### src/rtl/ibram_arbiter_if.sv
// rtl/ibram_arbiter_if.sv - fetch/BRAM signal bundle for the dual-core instruction BRAM arbiter
//
// Purpose: groups both fetch sub-unit handshakes and the shared BRAM port.
// Modports:
//   slave  - arbiter view: takes fetch requests and BRAM read data, drives
//            ready/data_valid/data_out and the BRAM control lines.
//   master - environment view: fetch units plus BRAM, the mirror of slave.
// Signals:
//   fetchK_new_request, fetchK_addr, fetchK_flush  (fetch -> arbiter)
//   fetchK_ready, fetchK_data_valid, fetchK_data_out (arbiter -> fetch)
//   bram_en, bram_addr, bram_be, bram_data_in (arbiter -> BRAM)
//   bram_data_out (BRAM -> arbiter, one cycle after bram_en)
interface ibram_arbiter_if #(
  parameter int ADDR_W = 30,
  parameter int DATA_W = 32
);
  logic              fetch0_new_request;
  logic [ADDR_W-1:0] fetch0_addr;
  logic              fetch0_flush;
  logic              fetch0_ready;
  logic              fetch0_data_valid;
  logic [DATA_W-1:0] fetch0_data_out;

  logic              fetch1_new_request;
  logic [ADDR_W-1:0] fetch1_addr;
  logic              fetch1_flush;
  logic              fetch1_ready;
  logic              fetch1_data_valid;
  logic [DATA_W-1:0] fetch1_data_out;

  logic                bram_en;
  logic [ADDR_W-1:0]   bram_addr;
  logic [DATA_W/8-1:0] bram_be;
  logic [DATA_W-1:0]   bram_data_in;
  logic [DATA_W-1:0]   bram_data_out;

  modport slave (
    input  fetch0_new_request, fetch0_addr, fetch0_flush,
    input  fetch1_new_request, fetch1_addr, fetch1_flush,
    input  bram_data_out,
    output fetch0_ready, fetch0_data_valid, fetch0_data_out,
    output fetch1_ready, fetch1_data_valid, fetch1_data_out,
    output bram_en, bram_addr, bram_be, bram_data_in
  );

  modport master (
    output fetch0_new_request, fetch0_addr, fetch0_flush,
    output fetch1_new_request, fetch1_addr, fetch1_flush,
    output bram_data_out,
    input  fetch0_ready, fetch0_data_valid, fetch0_data_out,
    input  fetch1_ready, fetch1_data_valid, fetch1_data_out,
    input  bram_en, bram_addr, bram_be, bram_data_in
  );
endinterface

### src/rtl/ibram_arbiter.sv
// rtl/ibram_arbiter.sv - round-robin share of one single-port instruction BRAM between two fetch units
//
// Purpose: two fetch sub-units read one BRAM. Same-cycle collisions are
// resolved round-robin; the loser is parked in a one-entry holding register
// and is granted the following cycle, so read latency is at most two cycles.
// Ports:
//   clk  - single clock, rising edge.
//   rst  - synchronous reset, active low (0 = reset).
//   bus  - ibram_arbiter_if.slave: both fetch handshakes and the BRAM port.
//   conflict_count, stall0_count, stall1_count - 32-bit wrapping event
//          counters, present only when IBRAM_ARB_PERF_EN is defined.
// Optional feature macro: IBRAM_ARB_PERF_EN.
module ibram_arbiter #(
  parameter int ADDR_W = 30,
  parameter int DATA_W = 32
) (
  input  logic                clk,
  input  logic                rst,
  ibram_arbiter_if.slave      bus
`ifdef IBRAM_ARB_PERF_EN
  ,
  output logic [31:0]         conflict_count,
  output logic [31:0]         stall0_count,
  output logic [31:0]         stall1_count
`endif
);

  logic [1:0]        new_req;
  logic [1:0]        flush;
  logic [ADDR_W-1:0] in_addr     [2];

  logic [1:0]        req;
  logic [1:0]        grant;
  logic [ADDR_W-1:0] cand_addr   [2];

  logic [1:0]        pend_q, pend_d;
  logic [ADDR_W-1:0] pend_addr_q [2];
  logic [ADDR_W-1:0] pend_addr_d [2];
  logic [1:0]        rvalid_q, rvalid_d;
  // 1 = port 1 was granted most recently, so port 0 wins the next collision.
  logic              last_grant_q, last_grant_d;

  always_comb begin
    new_req    = {bus.fetch1_new_request, bus.fetch0_new_request};
    flush      = {bus.fetch1_flush, bus.fetch0_flush};
    in_addr[0] = bus.fetch0_addr;
    in_addr[1] = bus.fetch1_addr;
  end

  // A parked request takes priority over the port's live inputs; a new
  // request raised while parked (ready low) is simply ignored. Flush masks
  // both the live and the parked request for this cycle.
  always_comb begin
    req  = '0;
    for (int k = 0; k < 2; k++) begin
      req[k]       = ~flush[k] & (pend_q[k] | new_req[k]);
      cand_addr[k] = pend_q[k] ? pend_addr_q[k] : in_addr[k];
    end
    grant    = '0;
    grant[0] = req[0] & (~req[1] |  last_grant_q);
    grant[1] = req[1] & (~req[0] | ~last_grant_q);
  end

  always_comb begin
    pend_d       = pend_q;
    pend_addr_d  = pend_addr_q;
    rvalid_d     = '0;
    last_grant_d = last_grant_q;

    if (grant[1]) begin
      last_grant_d = 1'b1;
    end else if (grant[0]) begin
      last_grant_d = 1'b0;
    end

    for (int k = 0; k < 2; k++) begin
      rvalid_d[k] = grant[k] & ~flush[k];
      if (flush[k]) begin
        pend_d[k] = 1'b0;
      end else if (pend_q[k]) begin
        if (grant[k]) begin
          pend_d[k] = 1'b0;
        end
      end else if (req[k] && !grant[k]) begin
        // Accepted new request lost the collision: park it.
        pend_d[k]      = 1'b1;
        pend_addr_d[k] = in_addr[k];
      end
    end
  end

  always_ff @(posedge clk) begin
    if (!rst) begin
      pend_q       <= '0;
      rvalid_q     <= '0;
      last_grant_q <= 1'b1;
      for (int k = 0; k < 2; k++) begin
        pend_addr_q[k] <= '0;
      end
    end else begin
      pend_q       <= pend_d;
      rvalid_q     <= rvalid_d;
      last_grant_q <= last_grant_d;
      for (int k = 0; k < 2; k++) begin
        pend_addr_q[k] <= pend_addr_d[k];
      end
    end
  end

  assign bus.bram_en      = |grant;
  assign bus.bram_addr    = grant[1] ? cand_addr[1] : cand_addr[0];
  assign bus.bram_be      = '0;
  assign bus.bram_data_in = '0;

  assign bus.fetch0_ready = ~pend_q[0];
  assign bus.fetch1_ready = ~pend_q[1];

  // A flush in the response cycle discards the read that is already in flight.
  assign bus.fetch0_data_valid = rvalid_q[0] & ~flush[0];
  assign bus.fetch1_data_valid = rvalid_q[1] & ~flush[1];
  assign bus.fetch0_data_out   = bus.bram_data_out;
  assign bus.fetch1_data_out   = bus.bram_data_out;

`ifdef IBRAM_ARB_PERF_EN
  logic [31:0] conflict_q, conflict_d;
  logic [31:0] stall0_q, stall0_d;
  logic [31:0] stall1_q, stall1_d;

  always_comb begin
    conflict_d = conflict_q + {31'd0, &req};
    stall0_d   = stall0_q + {31'd0, pend_q[0]};
    stall1_d   = stall1_q + {31'd0, pend_q[1]};
  end

  always_ff @(posedge clk) begin
    if (!rst) begin
      conflict_q <= '0;
      stall0_q   <= '0;
      stall1_q   <= '0;
    end else begin
      conflict_q <= conflict_d;
      stall0_q   <= stall0_d;
      stall1_q   <= stall1_d;
    end
  end

  assign conflict_count = conflict_q;
  assign stall0_count   = stall0_q;
  assign stall1_count   = stall1_q;
`endif

endmodule

### src/flat_wrapper.sv
// flat-port wrapper written by rule: the top's interface ports become plain ports
module ibram_arbiter_flat 
#(
  parameter int ADDR_W = 30,
  parameter int DATA_W = 32
)
  (clk, rst, bus_fetch0_new_request, bus_fetch0_addr, bus_fetch0_flush, bus_fetch1_new_request, bus_fetch1_addr, bus_fetch1_flush, bus_bram_data_out, bus_fetch0_ready, bus_fetch0_data_valid, bus_fetch0_data_out, bus_fetch1_ready, bus_fetch1_data_valid, bus_fetch1_data_out, bus_bram_en, bus_bram_addr, bus_bram_be, bus_bram_data_in);
  ibram_arbiter_if #(.ADDR_W(ADDR_W), .DATA_W(DATA_W)) bus_i ();
  input  logic clk;
  input  logic rst;
  input wire logic [$bits(bus_i.fetch0_new_request)-1:0] bus_fetch0_new_request;
  input wire logic [$bits(bus_i.fetch0_addr)-1:0] bus_fetch0_addr;
  input wire logic [$bits(bus_i.fetch0_flush)-1:0] bus_fetch0_flush;
  input wire logic [$bits(bus_i.fetch1_new_request)-1:0] bus_fetch1_new_request;
  input wire logic [$bits(bus_i.fetch1_addr)-1:0] bus_fetch1_addr;
  input wire logic [$bits(bus_i.fetch1_flush)-1:0] bus_fetch1_flush;
  input wire logic [$bits(bus_i.bram_data_out)-1:0] bus_bram_data_out;
  output wire logic [$bits(bus_i.fetch0_ready)-1:0] bus_fetch0_ready;
  output wire logic [$bits(bus_i.fetch0_data_valid)-1:0] bus_fetch0_data_valid;
  output wire logic [$bits(bus_i.fetch0_data_out)-1:0] bus_fetch0_data_out;
  output wire logic [$bits(bus_i.fetch1_ready)-1:0] bus_fetch1_ready;
  output wire logic [$bits(bus_i.fetch1_data_valid)-1:0] bus_fetch1_data_valid;
  output wire logic [$bits(bus_i.fetch1_data_out)-1:0] bus_fetch1_data_out;
  output wire logic [$bits(bus_i.bram_en)-1:0] bus_bram_en;
  output wire logic [$bits(bus_i.bram_addr)-1:0] bus_bram_addr;
  output wire logic [$bits(bus_i.bram_be)-1:0] bus_bram_be;
  output wire logic [$bits(bus_i.bram_data_in)-1:0] bus_bram_data_in;
  assign bus_i.fetch0_new_request = bus_fetch0_new_request;
  assign bus_i.fetch0_addr = bus_fetch0_addr;
  assign bus_i.fetch0_flush = bus_fetch0_flush;
  assign bus_i.fetch1_new_request = bus_fetch1_new_request;
  assign bus_i.fetch1_addr = bus_fetch1_addr;
  assign bus_i.fetch1_flush = bus_fetch1_flush;
  assign bus_i.bram_data_out = bus_bram_data_out;
  assign bus_fetch0_ready = bus_i.fetch0_ready;
  assign bus_fetch0_data_valid = bus_i.fetch0_data_valid;
  assign bus_fetch0_data_out = bus_i.fetch0_data_out;
  assign bus_fetch1_ready = bus_i.fetch1_ready;
  assign bus_fetch1_data_valid = bus_i.fetch1_data_valid;
  assign bus_fetch1_data_out = bus_i.fetch1_data_out;
  assign bus_bram_en = bus_i.bram_en;
  assign bus_bram_addr = bus_i.bram_addr;
  assign bus_bram_be = bus_i.bram_be;
  assign bus_bram_data_in = bus_i.bram_data_in;
  ibram_arbiter #(.ADDR_W(ADDR_W), .DATA_W(DATA_W)) u_core (.clk(clk), .rst(rst), .bus(bus_i));
endmodule
### config.mk
export PLATFORM = asap7
export DESIGN_NAME = ibram_arbiter_flat
export DESIGN_NICKNAME = d
export VERILOG_FILES = /design/src/rtl/ibram_arbiter_if.sv /design/src/rtl/ibram_arbiter.sv /design/src/flat_wrapper.sv
export SDC_FILE = /design/constraint.sdc
export NUM_CORES = 1
export LEC_CHECK = 0
export ABC_AREA = 1
export BUFFER_PORTS_ARGS = -buffer_cell BUFx2_ASAP7_75t_R
export CAP_MARGIN = 15
export CORE_UTILIZATION = 55
export CORNER = BC
export CTS_CLUSTER_SIZE = 12
export DETAILED_ROUTE_END_ITERATION = 10
export HOLD_SLACK_MARGIN = 5.0
export PLACE_DENSITY = 0.93
export SLEW_MARGIN = 0
export SYNTH_ARGS = -nofsm -noshare
export SYNTH_HDL_FRONTEND = slang
export SYNTH_SLANG_ARGS = --single-unit
export TNS_END_PERCENT = 50
### constraint.sdc
# times in ps, capacitances in fF
create_clock -name clk -period 445 [get_ports clk]
set_input_delay 44.5 -clock clk [delete_from_list [all_inputs] [get_ports clk]]
set_output_delay 44.5 -clock clk [all_outputs]
set_load 1 [all_outputs]
### asap7_excerpts/config.mk
# Excerpt of asap7/config.mk
# The design's config.mk overrides what is set with ?=.
export DONT_USE_CELLS          = *x1p*_ASAP7* *xp*_ASAP7*
export DONT_USE_CELLS          += SDF* ICG*
export PLACE_DENSITY ?= 0.60
export MIN_ROUTING_LAYER       ?= M2
export MIN_CLK_ROUTING_LAYER   ?= M4
export MAX_ROUTING_LAYER       ?= M7
### asap7_excerpts/tech.lef
# Excerpt of asap7/lef/asap7_tech_1x_201209.lef
LAYER M2
  TYPE ROUTING ;
  DIRECTION HORIZONTAL ;
  WIDTH 0.018 ;
  PITCH 0.045 0.036 ;
END M2
LAYER M3
  TYPE ROUTING ;
  DIRECTION VERTICAL ;
  PITCH 0.036 ;
  WIDTH 0.018 ;
END M3
LAYER M4
  TYPE ROUTING ;
  DIRECTION HORIZONTAL ;
  PITCH 0.048 ;
  WIDTH 0.024 ;
END M4
LAYER M5
  TYPE ROUTING ;
  DIRECTION VERTICAL ;
  PITCH 0.048 ;
  WIDTH 0.024 ;
END M5
LAYER M6
  TYPE ROUTING ;
  DIRECTION HORIZONTAL ;
  PITCH 0.064 ;
  WIDTH 0.032 ;
END M6
LAYER M7
  TYPE ROUTING ;
  DIRECTION VERTICAL ;
  PITCH 0.064 ;
  WIDTH 0.032 ;
  TYPE ROUTING ;
  DIRECTION VERTICAL ;
END M7
# Excerpt of asap7/lef/asap7sc7p5t_28_R_1x_220121a.lef
SITE asap7sc7p5t
  CLASS CORE ;
  SIZE 0.054 BY 0.270 ;
END asap7sc7p5t
### asap7_excerpts/setRC.tcl
# Excerpt of asap7/setRC.tcl
# kohm/um and fF/um, for estimates until the routed wires are extracted.
set_layer_rc -layer M2 -resistance 4.62311E-02 -capacitance 1.84542E-01
set_layer_rc -layer M3 -resistance 3.63251E-02 -capacitance 1.53955E-01
set_layer_rc -layer M4 -resistance 2.03083E-02 -capacitance 1.89434E-01
set_layer_rc -layer M5 -resistance 1.93005E-02 -capacitance 1.71593E-01
set_layer_rc -layer M6 -resistance 1.18619E-02 -capacitance 1.76146E-01
set_layer_rc -layer M7 -resistance 1.25311E-02 -capacitance 1.47030E-01
set_wire_rc -signal -resistance 3.23151E-02 -capacitance 1.73323E-01
set_wire_rc -clock -resistance 5.13971E-02 -capacitance 1.44549E-01
### asap7_excerpts/cells.lib
/* An excerpt, not the whole library; the values are those that the flow read. Cells: for some kinds
   of gate, the type with the most instances after synthesis (run 1). Some cells of the worst setup
   path after layout (run 1) are included. Some of that path's arcs have their delay table, with
   only the index points near the path's slews and loads. Units and nominal conditions, the same in
   each file, are given once. Everything else is left out. */
/* asap7/lib/NLDM/asap7sc7p5t_INVBUF_RVT_FF_nldm_220122.lib.gz */
library (asap7sc7p5t_INVBUF_RVT_FF_nldm_211120) {
  delay_model : table_lookup;
  capacitive_load_unit (1,ff);
  leakage_power_unit : "1pW";
  time_unit : "1ps";
  voltage_unit : "1V";
  nom_temperature : 0;
  nom_voltage : 0.77;
  operating_conditions (PVT_0P77V_0C) {
    process : 1;
    temperature : 0;
    voltage : 0.77;
  }
  lu_table_template (delay_template_7x7_x1) {
    variable_1 : input_net_transition;
    variable_2 : total_output_net_capacitance;
  }
  cell (BUFx2_ASAP7_75t_R) {
    area : 0.0729;
    leakage_power () {
      value : 86.9786;
    }
    pin (Y) {
      direction : output;
      function : "A";
    }
    pin (A) {
      direction : input;
      capacitance : 0.577042;
    }
  }
  cell (BUFx6f_ASAP7_75t_R) {
    area : 0.1458;
    pin (Y) {
      direction : output;
      function : "A";
      timing () {
        related_pin : "A";
        timing_sense : positive_unate;
        timing_type : combinational;
        cell_fall (delay_template_7x7_x1) {
          index_1 ("80, 160, 320");
          index_2 ("11.52, 23.04, 46.08, 92.16");
          values ( \
            "31.9833, 37.1106, 46.4456, 64.7215", \
            "41.1084, 46.4533, 55.8543, 74.0139", \
            "54.2681, 60.1279, 69.7688, 87.9994" \
          );
        }
      }
    }
    pin (A) {
      direction : input;
      capacitance : 1.33316;
    }
  }
  cell (INVx1_ASAP7_75t_R) {
    area : 0.04374;
    leakage_power () {
      value : 32.6162;
    }
    pin (Y) {
      direction : output;
      function : "!A";
      timing () {
        related_pin : "A";
        timing_sense : negative_unate;
        timing_type : combinational;
        cell_rise (delay_template_7x7_x1) {
          index_1 ("40, 80, 160");
          index_2 ("0.72, 1.44, 2.88");
          values ( \
            "11.5826, 15.3862, 21.4407", \
            "15.5679, 20.7902, 28.861", \
            "21.3729, 28.3053, 39.0587" \
          );
        }
      }
    }
    pin (A) {
      direction : input;
      capacitance : 0.683716;
    }
  }
}
/* asap7/lib/NLDM/asap7sc7p5t_OA_RVT_FF_nldm_211120.lib.gz */
library (asap7sc7p5t_OA_RVT_FF_nldm_211120) {
  lu_table_template (delay_template_7x7_x1) {
    variable_1 : input_net_transition;
    variable_2 : total_output_net_capacitance;
  }
  cell (OAI21x1_ASAP7_75t_R) {
    area : 0.11664;
    pin (Y) {
      direction : output;
      function : "(!A1 * !A2) + (!B)";
      timing () {
        related_pin : "A2";
        timing_sense : negative_unate;
        timing_type : combinational;
        cell_fall (delay_template_7x7_x1) {
          index_1 ("20, 40");
          index_2 ("1.44, 2.88, 5.76, 11.52");
          values ( \
            "10.1542, 13.3661, 19.3591, 30.8321", \
            "12.3779, 16.1787, 22.8269, 34.9538" \
          );
        }
      }
    }
    pin (A1) {
      direction : input;
      capacitance : 1.23921;
    }
    pin (A2) {
      direction : input;
      capacitance : 1.07892;
    }
    pin (B) {
      direction : input;
      capacitance : 1.37889;
    }
  }
}
/* asap7/lib/NLDM/asap7sc7p5t_SIMPLE_RVT_FF_nldm_211120.lib.gz */
library (asap7sc7p5t_SIMPLE_RVT_FF_nldm_250407) {
  lu_table_template (delay_template_7x7) {
    variable_1 : input_net_transition;
    variable_2 : total_output_net_capacitance;
  }
  cell (NAND2x2_ASAP7_75t_R) {
    area : 0.1458;
    pin (Y) {
      direction : output;
      function : "(!A) + (!B)";
      timing () {
        related_pin : "B";
        timing_sense : negative_unate;
        timing_type : combinational;
        cell_rise (delay_template_7x7) {
          index_1 ("40, 80, 160");
          index_2 ("1.44, 2.88");
          values ( \
            "13.4707, 17.103", \
            "18.4065, 23.1983", \
            "26.0384, 32.2279" \
          );
        }
        cell_fall (delay_template_7x7) {
          index_1 ("10, 20, 40, 80");
          index_2 ("1.44, 2.88, 5.76");
          values ( \
            "6.33679, 8.18775, 11.2237", \
            "7.66387, 10.1078, 13.9841", \
            "9.16517, 12.4305, 17.5801", \
            "10.6479, 14.888, 21.7986" \
          );
        }
      }
    }
    pin (A) {
      direction : input;
      capacitance : 2.09909;
    }
    pin (B) {
      direction : input;
      capacitance : 2.22176;
    }
  }
  cell (NOR2x2_ASAP7_75t_R) {
    area : 0.1458;
    pin (Y) {
      direction : output;
      function : "(!A * !B)";
      timing () {
        related_pin : "B";
        timing_sense : negative_unate;
        timing_type : combinational;
        cell_fall (delay_template_7x7) {
          index_1 ("5, 10, 20");
          index_2 ("11.52, 23.04, 46.08");
          values ( \
            "17.9782, 31.4243, 58.2218", \
            "19.545, 33.0224, 59.8424", \
            "22.679, 36.2024, 63.0602" \
          );
        }
      }
    }
    pin (A) {
      direction : input;
      capacitance : 2.10831;
    }
    pin (B) {
      direction : input;
      capacitance : 2.22658;
    }
  }
}
/* asap7/lib/NLDM/asap7sc7p5t_SEQ_RVT_FF_nldm_220123.lib */
library (asap7sc7p5t_SEQ_RVT_FF_nldm_220123) {
  lu_table_template (delay_template_7x7) {
    variable_1 : input_net_transition;
    variable_2 : total_output_net_capacitance;
  }
  cell (DFFHQNx1_ASAP7_75t_R) {
    area : 0.2916;
    leakage_power () {
      value : 150.698;
    }
    pin (QN) {
      direction : output;
      function : "IQN";
    }
    pin (CLK) {
      direction : input;
      capacitance : 0.52201;
    }
    pin (D) {
      direction : input;
      capacitance : 0.62135;
    }
    ff (IQN,IQNN) {
      clocked_on : "CLK";
      next_state : "!D";
    }
  }
  cell (DFFHQNx2_ASAP7_75t_R) {
    area : 0.30618;
    pin (QN) {
      direction : output;
      function : "IQN";
      timing () {
        related_pin : "CLK";
        timing_sense : non_unate;
        timing_type : rising_edge;
        cell_fall (delay_template_7x7) {
          index_1 ("10, 20, 40");
          index_2 ("23.04, 46.08");
          values ( \
            "77.669, 105.848", \
            "80.403, 108.583", \
            "84.3531, 112.534" \
          );
        }
      }
    }
    pin (CLK) {
      direction : input;
      capacitance : 0.521959;
    }
    pin (D) {
      direction : input;
      capacitance : 0.621553;
    }
    ff (IQN,IQNN) {
      clocked_on : "CLK";
      next_state : "!D";
    }
  }
}
**Cells and area after synthesis (run 1), for the excerpt's cell types**

Cells by type:

| cell type | number | total area (µm²) |
|---|---|---|
| BUFx2 | 137 | 9.987 |
| INVx1 | 70 | 3.062 |
| DFFHQNx1 | 65 | 18.954 |
| OAI21x1 | 62 | 7.232 |
| NAND2x2 | 61 | 8.894 |
| NOR2x2 | 2 | 0.292 |
| types not in the excerpt (10) | 302 | 33.199 |
| total | 699 | 81.619 |

**Cell delays on the worst setup path of the routed design (run 1)**

With extracted wires. A load is pins plus wire; the timer also models wire resistance, so a delay can differ from the table's value at that load.

- Kind: flip-flop to output port
- Launch clock arrival: 45.5 ps

Arcs:

| cell type | timing arc | edge in and out | wire delay to the input (ps) | input slew (ps) | fanout | load (fF) | cell delay (ps) |
|---|---|---|---|---|---|---|---|
| DFFHQNx2 | CLK->QN | rise->fall | 0.0 | 16.6 | 29 | 28.37 | 79.9 |
| INVx1 | A->Y | fall->rise | 7.9 | 95.5 | 1 | 1.18 | 20.2 |
| OAI21x1 | A2->Y | rise->fall | 0.1 | 24.8 | 3 | 4.61 | 17.6 |
| NOR2x2 | B->Y | fall->rise | 0.3 | 27.1 | 2 | 3.00 | 13.3 |
| NOR2x2 | B->Y | rise->fall | 0.2 | 17.1 | 13 | 30.67 | 42.4 |
| BUFx6f | A->Y | fall->fall | 2.0 | 88.8 | 18 | 43.43 | 41.6 |
| NAND2x2 | B->Y | fall->rise | 10.9 | 57.2 | 1 | 2.29 | 18.0 |
| NAND2x2 | B->Y | rise->fall | 0.2 | 20.2 | 1 | 0.59 | 6.2 |
| BUFx2 | A->Y | fall->fall | 0.0 | 7.8 | 1 | 1.12 | 13.8 |

- Arrival: 320.2 ps
- Data required time: 400.5 ps
- Setup slack: 80.3 ps

==> results.toml, run 1 <==
[yosys]
netlist_area_um2 = 81.6
ys_seq_elements = 65
ys_warn_count = 1
synth_cells = 699
syn_area_per_cell_um2 = 0.117
synth_ff_type = "DFFHQNx1"
async_flop_share_pct = 0
ys_seq_area_share_pct = 23.2
ys_types = 16

[pwr]
p_seq_share_pct = 44.7
netSwitchingFraction_pct = 32.4
intPower_mw = 0.343
p_leak_nw = 49.8
powerDensity_mw_per_mm2 = 6040
power_frac_comb_pct = 26.2
totalPowerFinal_mw = 0.508
ir_drop_mv = 1.97
clkPwrFrac_pct = 29.1
power_switching_mw = 0.165

[sta]
slew-limit-headroom_pct = 47.6
finalCritPeriodShare_pct = 82.0
setup_viol = 0
timing.final.hold_violations = 0
drv_slew = 0
period_minus_slack_ps = 365
rsz0062_at_grt = "no"
worst-slew-pin-transition_ps = 168
max_freq_mhz = 2740
setup_tns_ps = 0
finalHoldWorstSlack_ps = 10.2
skew_ps = 2.39

[grt]
grt_max_degree = 64
grt_pass1_wl_um = 2430
grt_pass1_vias = 5124
grt_usage_pct = 9.50
overflow = 0

[critical_path]
ff2ff_path_depth = 6
required_ps = 401
regToRegStartpoint = "u_core.pend_q[1]"
rrSetupSlack_ps = 158
critPathMaxFanout = 29
criticalPathCategory = "register to primary output"
worstPathArrival_ps = 320
r2r_end = "u_core.pend_addr_q[43]"
critPathLaunchType = "register"
startpoint = "u_core.pend_q[0]"
endpoint = "bus_bram_addr[20]"
cp-end-kind = "primary output"

[cts]
ctsHoldBuffers = 0
cts_buffer_depth = 2
cts_tree = "done"
cts_resized = 0
clockRootBuffer = "BUFx4"
insertion_delay_ps = 46
cts_setup_buffers = 0
cts_max_level = 3
clk_pin_slew_ps = 17
cts_sinks = 65
numCtsBuffers = 9

[detailed_routing]
ant_nets = 0
drc_errors = 0
drt-total-wl_um = 1510
post_drt_wl_per_cell_um = 1.89
drtPass1Iterations = 4
vias_per_cell = 6.82
initialDrtViolationCount = 87
vias = 5440

[placement]
postPlaceCellArea_um2 = 82.2
routabilityCongestion = 0.568
dp_hpwl_um = 1130
numPortBuffers = 100

[hold_path]
hp-start = "rst"
hold_path_class = "input port to register"

[floorplan]
rows = 44
ioPinCount = 233
die_x_um = 14.2
design.core.area_um2 = 144
initial_utilization_pct = 56.5
fp.dieH_um = 14.2
die_area_um2 = 201

[finish]
final_cell_mix = "BUFx2, INVx1, NOR2x1"
final_common_cell = "BUFx2"
final_cell_area_um2 = 84.1
nets = 804
diodes = 0
drive_above_1_share_pct = 27.3
area_delta_synth_final_pct = 2.98

[run_status]
status = "finished, final reports clean"

[flow_run]
maxCapViolCount = 0
final cells by class:
type / instances / area (um^2)
multi-input cells: 411 / 47.7
well taps: 88 / 2.57
flip-flops and latches: 65 / 19.0
clock buffers: 15 / 1.44
tie cells: 36 / 1.57
repair buffers: 113 / 8.72
fillers: 752 / 60.3
inverters: 70 / 3.08
state kept, by name (all words and copies together), names as in the netlist:
signal / flops
u_core.pend_addr_q: 60
u_core.pend_q: 2
u_core.rvalid_q: 2
u_core.last_grant_q: 1
layer usage:
| metal | vias up | GRT usage, % | part of all wire [%] | routed length (um) |
|---|---|---|---|---|
| M7 | - | 0 | 0 | 0 |
| M6 | 0 | 0.196 | 0.066 | 1 |
| M5 | 21 | 3.93 | 6.3 | 96 |
| M4 | 140 | 2.80 | 11 | 168 |
| M3 | 355 | 18.1 | 47 | 705 |
| M2 | 2820 | 21.4 | 36 | 540 |
| M1 | 2104 | - | - | - |
power groups by stage:
stage / clock (mW) / sequential [mW] / combinational [mW]
after floorplan: 0 / 0.234 / 0.119
after global placement: 0 / 0.235 / 0.131
after detailed placement: 0 / 0.235 / 0.132
after CTS: 0.148 / 0.227 / 0.132
after global routing: 0.155 / 0.227 / 0.139
final: 0.148 / 0.227 / 0.133
how the worst min path moves through the flow:
stage	to	slack (ps)	cells after the start
after floorplan	u_core.last_grant_q	41	1
after global placement	u_core.pend_addr_q[29]	45	3
after detailed placement	u_core.pend_addr_q[49]	45	3
after CTS	u_core.last_grant_q	9	2
after global routing	u_core.last_grant_q	8	2
final	u_core.last_grant_q	10	2
critical path, stage by stage, from the launching register on:
cell      delay [ps]
DFFHQNx2          80
INVx1             20
OAI21x1           18
NOR2x2            13
NOR2x2            42
BUFx6f            42
NAND2x2           18
NAND2x2            6
BUFx2             14
cell usage after synthesis, types with 2 or more instances:
master | instances | area share (%)
AND3x1 | 5 | 0.54
AOI21x1 | 62 | 8.9
AO21x1 | 60 | 6.4
BUFx4 | 3 | 0.38
NOR2x2 | 2 | 0.36
OAI21x1 | 62 | 8.9
BUFx3 | 9 | 0.96
BUFx12f | 3 | 0.96
NAND2x1 | 34 | 3.6
BUFx2 | 137 | 12
NOR2x1 | 64 | 6.9
INVx1 | 70 | 3.8
NAND2x2 | 61 | 11
NAND3x1 | 61 | 12
DFFHQNx1 | 65 | 23
logic make-up (layout without fill, tap and decap cells):
| group | after synthesis | after routing | synth area share, % |
|---|---|---|---|
| AND/OR/NAND/NOR | 227 | 227 | 34.3 |
| AO/OA/AOI/OAI | 184 | 184 | 24.2 |
| flip-flops | 65 | 65 | 23.2 |
| other | 1 | 36 | 0.0536 |
| buffers and inverters | 222 | 198 | 18.3 |
per-stage QoR:
stage          utilization (%)  cells  worst slack [ps]
2_1_floorplan                -    734               241
3_3_place_gp              56.9    781               135
3_5_place_dp              56.9    781               132
4_1_cts                   57.9    796              81.2
5_1_grt                   58.2    798              68.0
6_report                  58.2    798              80.3
No activity file was read; power rests on OpenSTA's default activity.
==> run 2, diff against run 1 <==
CORE_UTILIZATION = 47   (was 55)
PLACE_DENSITY = 0.85   (was 0.93)
clock period = 310 ps   (was 445 ps; I/O delays follow)
==> run 2 against run 1 <==
Final area grew 6.6%; power up 56%; sequential power rose by 44%; die area grew 15%; sequential cell count unchanged; combinational power up 56%; clock power up 76%; clock-buffer cell count fell by 1; clock skew increased by 0.66 ps; routed wire length grew 1.4%; non-clock buffer count is 66 higher.
==> results.toml, run 2 (synthesized netlist as in run 1, its figures left out) <==
[detailed_routing]
vias_per_cell = 6.34
drc_errors = 0
post_drt_wl_per_cell_um = 1.76
drtPass1Iterations = 5
drt-total-wl_um = 1530
vias = 5529
ant_nets = 0
initialDrtViolationCount = 100

[placement]
dp_hpwl_um = 1130
routabilityCongestion = 0.547
numPortBuffers = 100

[sta]
rsz0062_at_grt = "no"
setup_viol = 0
finalCritPeriodShare_pct = 91.2
timing.final.hold_violations = 0
skew_ps = 3.04
max_freq_mhz = 3540
drv_slew = 0
slew-limit-headroom_pct = 55.5
setup_tns_ps = 0
period_minus_slack_ps = 283
worst-slew-pin-transition_ps = 143

[critical_path]
cp_top_family = "simple AND/OR/NAND/NOR gates"
critPathMaxFanout = 10
cp-end-kind = "primary output"
required_ps = 279
cp_slowest_cell = "DFFHQNx2"
regToRegStartpoint = "u_core.pend_q[1]"
ff2ff_path_depth = 5
r2r_end = "u_core.pend_addr_q[26]"
criticalPathCategory = "register to primary output"
crit_buf_inv = 3
worstSetupPathDepth = 8
critical-path-max-stage-delay_ps = 48
worstPathArrival_ps = 252
rrSetupSlack_ps = 83
crit_chain = "INVx1 -> OAI21x1 -> NOR2x2 -> NOR2x2 -> BUFx3 -> NAND2x2 -> NAND2x2 -> BUFx2"
critPathLaunchType = "register"

[hold_path]
holdPathEnd = "u_core.last_grant_q"
hp-start = "rst"
hold_path_class = "input port to register"
holdPathStages = 3

[floorplan]
die_area_um2 = 230
ioPinCount = 233
die_x_um = 15.2
initial_utilization_pct = 48.0
design.core.area_um2 = 170
fp.dieH_um = 15.2
rows = 48

[pwr]
p_seq_share_pct = 41.0
power_switching_mw = 0.247
power_frac_comb_pct = 26.2
ir_drop_mv = 2.39
clkPwrFrac_pct = 32.8
netSwitchingFraction_pct = 31.1
p_leak_nw = 53.6
totalPowerFinal_mw = 0.795
intPower_mw = 0.547
powerDensity_mw_per_mm2 = 8860

[finish]
seq_area_um2 = 19.0
final_common_cell = "BUFx2"
drive_above_1_share_pct = 33.5
diodes = 0
multi_input_area_um2 = 47.7
largestRegisters = "u_core.pend_addr_q (60), u_core.pend_q (2), u_core.rvalid_q (2)"
area_delta_synth_final_pct = 9.81
fillers = 850
final_cell_mix = "BUFx2, INVx1, NOR2x1"
regMostFlops = "u_core.pend_addr_q"
largest_register_ff_count = 60
nets = 870

[run_status]
status = "finished, final reports clean"

[cts]
cts_tree = "done"
cts_buffer_depth = 2
clockRootBuffer = "BUFx4"
cts_sinks = 65
insertion_delay_ps = 47
cts_resized = 0
numCtsBuffers = 9
clk_pin_slew_ps = 17
cts_max_level = 3

[grt]
grt_max_degree = 63
grt_pass1_wl_um = 2460
grt_usage_pct = 8.35
overflow = 0
grt_pass1_vias = 5281

[flow_run]
maxCapViolCount = 0
-- run 2: changes by cell type in the layout (fill, tap and decap cells not counted) --
cell,before,now
INVx3,0,1
BUFx12,0,3
BUFx3,10,12
BUFx2,104,163
BUFx4f,2,0
BUFx6f,1,6
BUFx10,2,0
-- run 2: worst min-delay path: cells and delay by family --
| family | cells | cell delay (ps) |
|---|---|---|
| simple gates | 1 | 8 |
| buf+inv | 2 | 27 |
-- run 2: routing by layer --
| metal | vias to the layer above | track usage, % | share of wire, % | routed length, um |
|---|---|---|---|---|
| M5 | 18 | 3.27 | 5.4 | 83 |
| M7 | - | 0 | 0 | 0 |
| M1 | 2236 | - | - | - |
| M4 | 158 | 3.00 | 10 | 160 |
| M3 | 296 | 17.1 | 49 | 747 |
| M6 | 0 | 0.167 | 0.065 | 1 |
| M2 | 2821 | 17.2 | 35 | 540 |
-- run 2: worst max-delay path by stage --
stage                        end              from  slack, ps
2_1_floorplan   bus_bram_addr[0]  u_core.pend_q[0]        120
6_report       bus_bram_addr[19]  u_core.pend_q[0]         27
4_1_cts        bus_bram_addr[12]  u_core.pend_q[0]         27
5_1_grt        bus_bram_addr[13]  u_core.pend_q[0]         16
3_3_place_gp   bus_bram_addr[15]  bus_fetch0_flush         77
3_5_place_dp   bus_bram_addr[12]  bus_fetch0_flush         74
-- run 2: cell type report --
| cell class | instances | share of cell area (%) |
|---|---|---|
| multi-input combinational | 411 | 53.2 |
| sequential | 65 | 21.2 |
| timing repair buffer | 179 | 15.2 |
| inverter | 70 | 3.43 |
| tap | 96 | 3.12 |
| clock buffer | 14 | 1.97 |
| tie | 36 | 1.76 |
| clock inverter | 1 | 0.0813 |
-- run 2: power groups by stage --
stage                     Clock, mW  Sequential [mW]  Combinational, mW
after global routing          0.274            0.325              0.217
after floorplan                   0            0.337              0.171
after global placement            0            0.337              0.191
after CTS                     0.262            0.326              0.209
final                         0.261            0.326              0.208
after detailed placement          0            0.337              0.191
-- run 2: through the flow --
| step | utilization (%) | instance area, um^2 | hold slack (ps) | setup slack, ps | instances |
|---|---|---|---|---|---|
| finish | 52.7 | 89.6 | 8.39 | 27.4 | 872 |
| global route | 52.7 | 89.6 | 5.31 | 16.0 | 872 |
| CTS | 52.7 | 89.6 | 6.84 | 27.0 | 872 |
| detailed placement | 49.0 | 83.3 | 45.4 | 74.4 | 796 |
| global placement | 49.0 | 83.3 | 44.8 | 77.4 | 796 |
| floorplan | - | 83.1 | 27.6 | 120 | 734 |
-- run 2: timing repair --
action / CTS / global route
hold buffers: 61 / 0
endpoints found under the setup margin: 0 / 0
hold endpoints to repair: 64 / 0
setup buffers: 0 / 0
==> run 3, diff against run 2 <==
SETUP_SLACK_MARGIN = 30.0   (was unset)
==> run 3 against run 2 <==
First-iteration DRC count stayed put; combinational power hardly changed; clock-buffer cell count unchanged; final cell count up 0.11%; setup slack better by 13 ps; routed wire length grew 0.13%; maximum frequency increased by 4.8%; hold slack better by 0.30 ps; critical path type unchanged.
==> results.toml, run 3 (synthesized netlist as in run 1, its figures left out) <==
[run_status]
status = "finished, final reports clean"

[finish]
regMostFlops = "u_core.pend_addr_q"
largestRegisters = "u_core.pend_addr_q (60), u_core.pend_q (2), u_core.rvalid_q (2)"
final_cell_mix = "BUFx2, INVx1, NOR2x1"
largest_register_ff_count = 60
diodes = 0
final_common_cell = "BUFx2"
area_delta_synth_final_pct = 9.93
drive_above_1_share_pct = 33.6
nets = 871

[placement]
routabilityCongestion = 0.547
place_ws_ps = 74.4
dp_hpwl_um = 1130
numPortBuffers = 100

[sta]
finalCritPeriodShare_pct = 87.0
fin_ws_ps = 40.2
rsz0062_at_grt = "no"
max_freq_mhz = 3710
setup_tns_ps = 0
skew_ps = 2.78
worst-slew-pin-transition_ps = 119
period_minus_slack_ps = 270
setup_viol = 0
finalHoldWorstSlack_ps = 8.69
timing.final.hold_violations = 0
slew-limit-headroom_pct = 62.8
drv_slew = 0

[grt]
grt_pass1_vias = 5296
overflow = 0
grt_pass1_wl_um = 2460
grt_max_degree = 63
grt_usage_pct = 8.36

[pwr]
p_seq_share_pct = 41.0
netSwitchingFraction_pct = 31.1
power_switching_mw = 0.247
p_leak_nw = 53.7
power_frac_comb_pct = 26.3
powerDensity_mw_per_mm2 = 8850
intPower_mw = 0.548
clkPwrFrac_pct = 32.8
ir_drop_mv = 2.43

[cts]
insertion_delay_ps = 46
cts_sinks = 65
cts_tree = "done"
clockRootBuffer = "BUFx4"
clk_pin_slew_ps = 17
numCtsBuffers = 9
cts_buffer_depth = 2
cts_max_level = 3

[critical_path]
required_ps = 279
rrSetupSlack_ps = 89
worstPathArrival_ps = 239
critPathMaxFanout = 62
cp-end-kind = "primary output"
cp_slowest_cell = "BUFx4"
crit_top_cell = "NAND2x2"
crit_chain = "BUFx4 -> NOR2x1 -> AO21x1 -> NAND2x2 -> NAND2x2 -> BUFx2"
critPathLaunchType = "register"
criticalPathCategory = "register to primary output"
critical-path-max-stage-delay_ps = 57

[detailed_routing]
vias_per_cell = 6.42
vias = 5603
ant_nets = 0
drt-total-wl_um = 1540
post_drt_wl_per_cell_um = 1.76
drc_errors = 0
drtPass1Iterations = 5
initialDrtViolationCount = 100

[floorplan]
rows = 48
die_x_um = 15.2
fp.dieH_um = 15.2
design.core.area_um2 = 170
ioPinCount = 233
initial_utilization_pct = 48.0
die_area_um2 = 230

[hold_path]
hold_path_class = "input port to register"

[flow_run]
maxCapViolCount = 0
## run 3: cell count changes in the layout (fill, tap and decap cells not counted), sizes merged
cell,delta
BUF,+1
## run 3: cell type report
type	instances	area [um^2]
Fill cell	849	80.3
Multi-Input combinational cell	411	47.7
Sequential cell	65	19.0
Timing Repair Buffer	180	13.8
Inverter	70	3.08
Tap cell	96	2.80
Clock buffer	14	1.76
Tie cell	36	1.57
Clock inverter	1	0.0729
## run 3: metrics by stage
stage                     utilization, %  cells  cell area, um^2  total power, mW
after floorplan                        -    734             83.1            0.508
after global placement              49.0    796             83.3            0.528
after detailed placement            49.0    796             83.3            0.528
after CTS                           52.8    873             89.7            0.796
after global routing                52.8    873             89.7            0.817
final                               52.8    873             89.7            0.794
## run 3: path summary, 6_finish.rpt
path / cells after the start / start / end
worst max-delay path: 6 / u_core.pend_q[1] / bus_bram_addr[19]
worst max register to register: 5 / u_core.pend_q[0] / u_core.pend_addr_q[55]
worst min register to register: 3 / u_core.pend_addr_q[42] / u_core.pend_addr_q[42]
worst min-delay path: 3 / rst / u_core.last_grant_q
## run 3: worst max-delay path, delay by kind of cell (launching register included)
| family | cells | cell delay, ps |
|---|---|---|
| flops | 1 | 46 |
| simple gates | 3 | 36 |
| buf+inv | 2 | 71 |
| compound gates | 1 | 23 |
## run 3: power by group through the flow
stage,Sequential (mW),Combinational [mW],Clock [mW]
2_1_floorplan,0.337,0.171,0
3_3_place_gp,0.337,0.191,0
3_5_place_dp,0.337,0.191,0
4_1_cts,0.326,0.209,0.262
5_1_grt,0.325,0.218,0.274
6_report,0.326,0.209,0.260
## run 3: what timing repair did
action | in CTS | in global routing
endpoints found under the setup margin | 9 | 21
gates resized for setup | 0 | 1
pin swaps | 0 | 0
hold buffers | 61 | 0
setup buffers | 1 | 0
hold endpoints to repair | 64 | 0
## run 3: metal layers
| layer | track usage, % | wire [um] |
|---|---|---|
| M2 | 17.1 | 531 |
| M3 | 17.0 | 747 |
| M4 | 3.16 | 169 |
| M5 | 3.27 | 84 |
| M6 | 0.167 | 1 |
| M7 | 0 | 0 |
